[src/rtl/piso_serializer_pkg.sv]
// Shared definitions for the parallel-in/serial-out serializer: state encoding
// and the default parallel word width.
package piso_serializer_pkg;

   typedef enum logic {
      IDLE  = 1'b0,
      SHIFT = 1'b1
   } state_t;

   localparam int DEFAULT_WIDTH = 8;

endpackage

[src/rtl/piso_serializer.sv]
// Parallel-in/serial-out serializer with a one-word holding register so that
// back-to-back words stream with no idle cycle between them.
//
// state | meaning
// ------+-------------------------------------------------------------
// IDLE  | no word in flight; dout parked at IDLE_BIT
// SHIFT | shifter driving dout, bitcnt = index of the bit on the line
module piso_serializer
   import piso_serializer_pkg::*;
#(
   parameter int   WIDTH     = DEFAULT_WIDTH,
   parameter bit   MSB_FIRST = 1'b1,
   parameter logic IDLE_BIT  = 1'b0
) (
   input  logic             clk,
   input  logic             reset,
   input  logic [WIDTH-1:0] data_in,
   input  logic             load_valid,
   output logic             load_ready,
   output logic             dout,
   output logic             dout_valid,
   output logic             frame_last,
   output logic             busy
);

   localparam int            CW   = (WIDTH > 1) ? $clog2(WIDTH) : 1;
   localparam logic [CW-1:0] LAST = CW'(WIDTH - 1);

   state_t           state, state_nxt;
   logic [WIDTH-1:0] shifter, shifter_nxt;
   logic [WIDTH-1:0] hold, hold_nxt;
   logic [CW-1:0]    bitcnt, bitcnt_nxt;
   logic             hold_full, hold_full_nxt;
   logic             accept;
   logic [WIDTH-1:0] shifted;

   assign load_ready = ~hold_full;
   assign accept     = load_valid & load_ready;

   // Shift toward whichever end feeds dout.
   assign shifted = MSB_FIRST ? {shifter[WIDTH-2:0], 1'b0}
                              : {1'b0, shifter[WIDTH-1:1]};

   always_ff @(posedge clk or posedge reset) begin
      if (reset) begin
         state     <= IDLE;
         shifter   <= '0;
         hold      <= '0;
         bitcnt    <= '0;
         hold_full <= 1'b0;
      end else begin
         state     <= state_nxt;
         shifter   <= shifter_nxt;
         hold      <= hold_nxt;
         bitcnt    <= bitcnt_nxt;
         hold_full <= hold_full_nxt;
      end
   end

   always_comb begin
      state_nxt     = state;
      shifter_nxt   = shifter;
      hold_nxt      = hold;
      bitcnt_nxt    = bitcnt;
      hold_full_nxt = hold_full;
      case (state)
         IDLE: begin
            if (accept) begin
               shifter_nxt = data_in;
               bitcnt_nxt  = '0;
               state_nxt   = SHIFT;
            end
         end
         SHIFT: begin
            if (bitcnt != LAST) begin
               shifter_nxt = shifted;
               bitcnt_nxt  = bitcnt + CW'(1);
               if (accept) begin
                  hold_nxt      = data_in;
                  hold_full_nxt = 1'b1;
               end
            end else if (hold_full) begin
               // Held word goes first; load_ready is low so no new accept can race it.
               shifter_nxt   = hold;
               hold_full_nxt = 1'b0;
               bitcnt_nxt    = '0;
            end else if (accept) begin
               shifter_nxt = data_in;
               bitcnt_nxt  = '0;
            end else begin
               bitcnt_nxt = '0;
               state_nxt  = IDLE;
            end
         end
         default: begin
            state_nxt = IDLE;
         end
      endcase
   end

   assign dout_valid = (state == SHIFT);
   assign frame_last = (state == SHIFT) && (bitcnt == LAST);
   assign busy       = (state == SHIFT) || hold_full;
   assign dout       = (state == SHIFT) ? (MSB_FIRST ? shifter[WIDTH-1] : shifter[0])
                                        : IDLE_BIT;

endmodule

[config.mk]
export PLATFORM = ihp-sg13g2
export DESIGN_NAME = piso_serializer
export DESIGN_NICKNAME = d
export VERILOG_FILES = /design/src/rtl/piso_serializer_pkg.sv /design/src/rtl/piso_serializer.sv
export SDC_FILE = /design/constraint.sdc
export NUM_CORES = 1
export LEC_CHECK = 0
export BUFFER_PORTS_ARGS = -buffer_cell sg13g2_buf_2
export CAP_MARGIN = 5
export CORE_AREA = 18 18 81 84
export CTS_BUF_LIST = sg13g2_buf_8
export DETAILED_ROUTE_END_ITERATION = 8
export DIE_AREA = 0 0 99 102
export GPL_ROUTABILITY_DRIVEN = 0
export GPL_TIMING_DRIVEN = 0
export PLACE_DENSITY = 0.77
export SLEW_MARGIN = 25
export SYNTH_ARGS = -nofsm -noshare
export SYNTH_HDL_FRONTEND = slang
export SYNTH_SLANG_ARGS = --single-unit
[constraint.sdc]
create_clock -name clk -period 1.5 [get_ports clk]
set_input_delay 0.225 -clock clk [delete_from_list [all_inputs] [get_ports clk]]
set_output_delay 0.225 -clock clk [all_outputs]
set_load 0.005 [all_outputs]
==> reports/metrics.yaml <==
sta:
  final_hold_slack_ns: 0.282
  timing_max_transition_violations_final: 0
  fmaxAchievable_mhz: 764
  maxSlewHeadroom_pct: 90.2
  report.final.hold_viol_count: 0
  rsz0062_at_grt: "false"
  number_of_max_fanout_violations_in_the_final_report: 0
  clock-skew-final_ns: 0.00156
  totalNegativeSetupSlack_ns: 0
  setup_viol: 0
  timing.final.crit_period_ns: 1.31
  timing_worst_slew_pin_value_ns: 0.246
  finalCritPeriodShare_pct: 87.3
cts:
  post_cts.resized_instances: 0
  cts_sinks: 21
  cts_root_buf: "buf_8"
  clockBufferDepth: 2
  cts-htree-levels: 2
  cts_hold_buf: 0
  worst_path_clk_slew_ns: 0.03
  cts_inserted_buffers: 5
  tritoncts: "built"
  latest_clock_arrival_within_the_worst_skew_pair_ns: 0.14
  post-cts-setup-buffer-count: 0
critical_path:
  critical_path_class: "reg2reg"
  cp_top_family: "buffers and inverters"
  critPathMostFrequentCell: "buf_1"
  critical_path.slowest_cell: "dfrbpq_1"
  timing.critical_path.fanout_max: 8
  start_kind: "flop"
  worst_ep_arrival_time_ns: 1.32
  critical_path.endpoint_type: "flop"
  cp_data_required_time_ns: 1.51
  cp_slowest_stage_delay_ns: 0.25
  crit_path_cell_trace: "nor2b_1, buf_2, buf_1, buf_4, buf_1, nand2b_1, o21ai_1, a22oi_1"
  cp.buffers_inverters: 4
grt:
  via_count_of_the_first_global_routing_pass: 865
  antenna_found_initial: 0
  grt_remaining_overflow: 0
  grt_max_degree: 9
  global_route.usage.total_pct: 5.13
  grt_pass1_wl_um: 5470
cells_and_area:
  utilization_pct: 55.1
  design.final.nets: 142
  filler_cell_count: 233
  flow.area_growth_from_synthesis_pct: 17.0
  drive_above_1_share_pct: 21.2
  count_of_inserted_antenna_diode_cells: 0
  stdcell_area_um2: 2210
logic_synthesis:
  yosysWarningCount: 1
  syn_avg_cell_area_um2: 18.5
  synth.yosys.seq_area_share_pct: 54.5
  postSynthNetCount: 113
  yosysTopAreaCell: "dfrbpq_1"
  netlist-cell-type-count: 22
  syn-cell-area_um2: 1890
  synth_area_leaders: "dfrbpq_1 55%, nand2b_1 8.2%, o21ai_1 8.2%"
  synth_cells: 102
  yosys_register_bits: 21
  synth_top_area_share_pct: 54.5
floorplanning:
  fp.dieW_um: 99
  tap_cell_count: 0
  starting_utilization_of_the_core_area_pct: 47.1
  die_height_um: 102
  core_area_um2: 4010
  fp.dieArea_um2: 10100
  num_rows: 17
  ioPinCount: 16
flow_run:
  max-cap-violations: 0
power_and_ir_drop:
  peakVddDrop_uv: 4630
  power.static_leakage_nw: 124
  post-layout-total-power_w: 0.00218
  power_density_nw_per_um2: 987
placed_design:
  dpl_cell_area_um2: 2070
  place.port_buffers: 15
  detailedPlacementHpwl_um: 2430
routing:
  detail_route.drc_violations: 0
  vias_per_cell: 6.10
  dr.pass1.iters: 4
  post_dr_wirelength_cell_um: 25.4
  wirelength_um: 3350
  vias: 805
  dr_iter_0_viols: 45
  postRouteAntennaNets: 0
min_path:
  min_path_type: "in2reg"
status:
  outcome: "finished, final reports clean"
==> worst paths after layout <==
kind / start / endpoint / depth (start not counted) / slack (ns)
min reg2reg: hold[0] / shifter[0] / 2 / 0.31
max: hold_full / shifter[6] / 8 / 0.19
min in group asynchronous: reset / hold[7] / 3 / 0.52
min: data_in[6] / hold[6] / 2 / 0.28
max reg2reg: hold_full / shifter[6] / 8 / 0.19
max in group asynchronous: reset / hold[6] / 4 / 0.67
==> logic make-up (layout without fill, tap and decap cells) <==
group,Yosys count,count (layout),share of synthesized area (%)
AOI/OAI and AO/OA,28,28,14.4
DFF,21,21,54.5
buffers and inverters,10,40,6.73
muxes,8,8,7.69
and+or+nand+nor,35,35,16.6
==> metal layers <==
metal | vias to the layer above | wire, µm | global-route usage [%]
Metal3 | 4 | 1440 | 7.51
Metal2 | 367 | 1880 | 13.6
Metal1 | 432 | - | -
Metal5 | - | 10 | 0
Metal4 | 2 | 12 | 0
==> through the flow <==
step / std cells / setup slack [ns]
6_report: 132 / 0.191
4_1_cts: 132 / 0.204
3_3_place_gp: 117 / 0.512
3_5_place_dp: 124 / 0.158
5_1_grt: 132 / 0.0916
2_1_floorplan: 102 / 0.615
==> final cells by class <==
| class | count | area [µm²] | area share, % |
|---|---|---|---|
| Multi-Input combinational cell | 71 | 731 | 33.1 |
| Clock buffer | 5 | 118 | 5.34 |
| Inverter | 4 | 34.5 | 1.56 |
| Sequential cell | 21 | 1030 | 46.6 |
| Clock inverter | 3 | 16.3 | 0.740 |
| Buffer | 6 | 92.5 | 4.19 |
| Timing Repair Buffer | 22 | 187 | 8.46 |
==> synthesized netlist by cell type, drive strengths merged <==
library cell  number
dfrbpq            21
nand2b            17
o21ai             17
a22oi              8
mux2               8
nand2              7
buf                6
inv                4
nor2               4
a21oi              2
nand4              2
a21o               1
and2               1
and3               1
and4               1
nand3              1
nor2b              1
==> power by group <==
group          switching (W)  internal [W]
combinational       0.000260      0.000293
clock               0.000146      0.000252
sequential          0.000110       0.00112
==> sequential cells by signal, indices dropped and copies added, names as in the netlist <==
signal	flops
hold	8
shifter	8
bitcnt	3
dout_valid	1
hold_full	1
==> layout by cell type, fill, tap and decap left out, types with 4 or more instances in the layout <==
| master | netlist | routed |
|---|---|---|
| nand2_1 | 6 | 6 |
| a22oi_1 | 8 | 8 |
| mux2_1 | 8 | 8 |
| buf_1 | 1 | 8 |
| inv_1 | 3 | 6 |
| dfrbpq_1 | 21 | 21 |
| nor2_1 | 4 | 4 |
| nand2b_1 | 17 | 17 |
| o21ai_1 | 17 | 17 |
| buf_2 | 1 | 16 |
| buf_8 | 2 | 7 |
(Power assumes the default switching activity.)
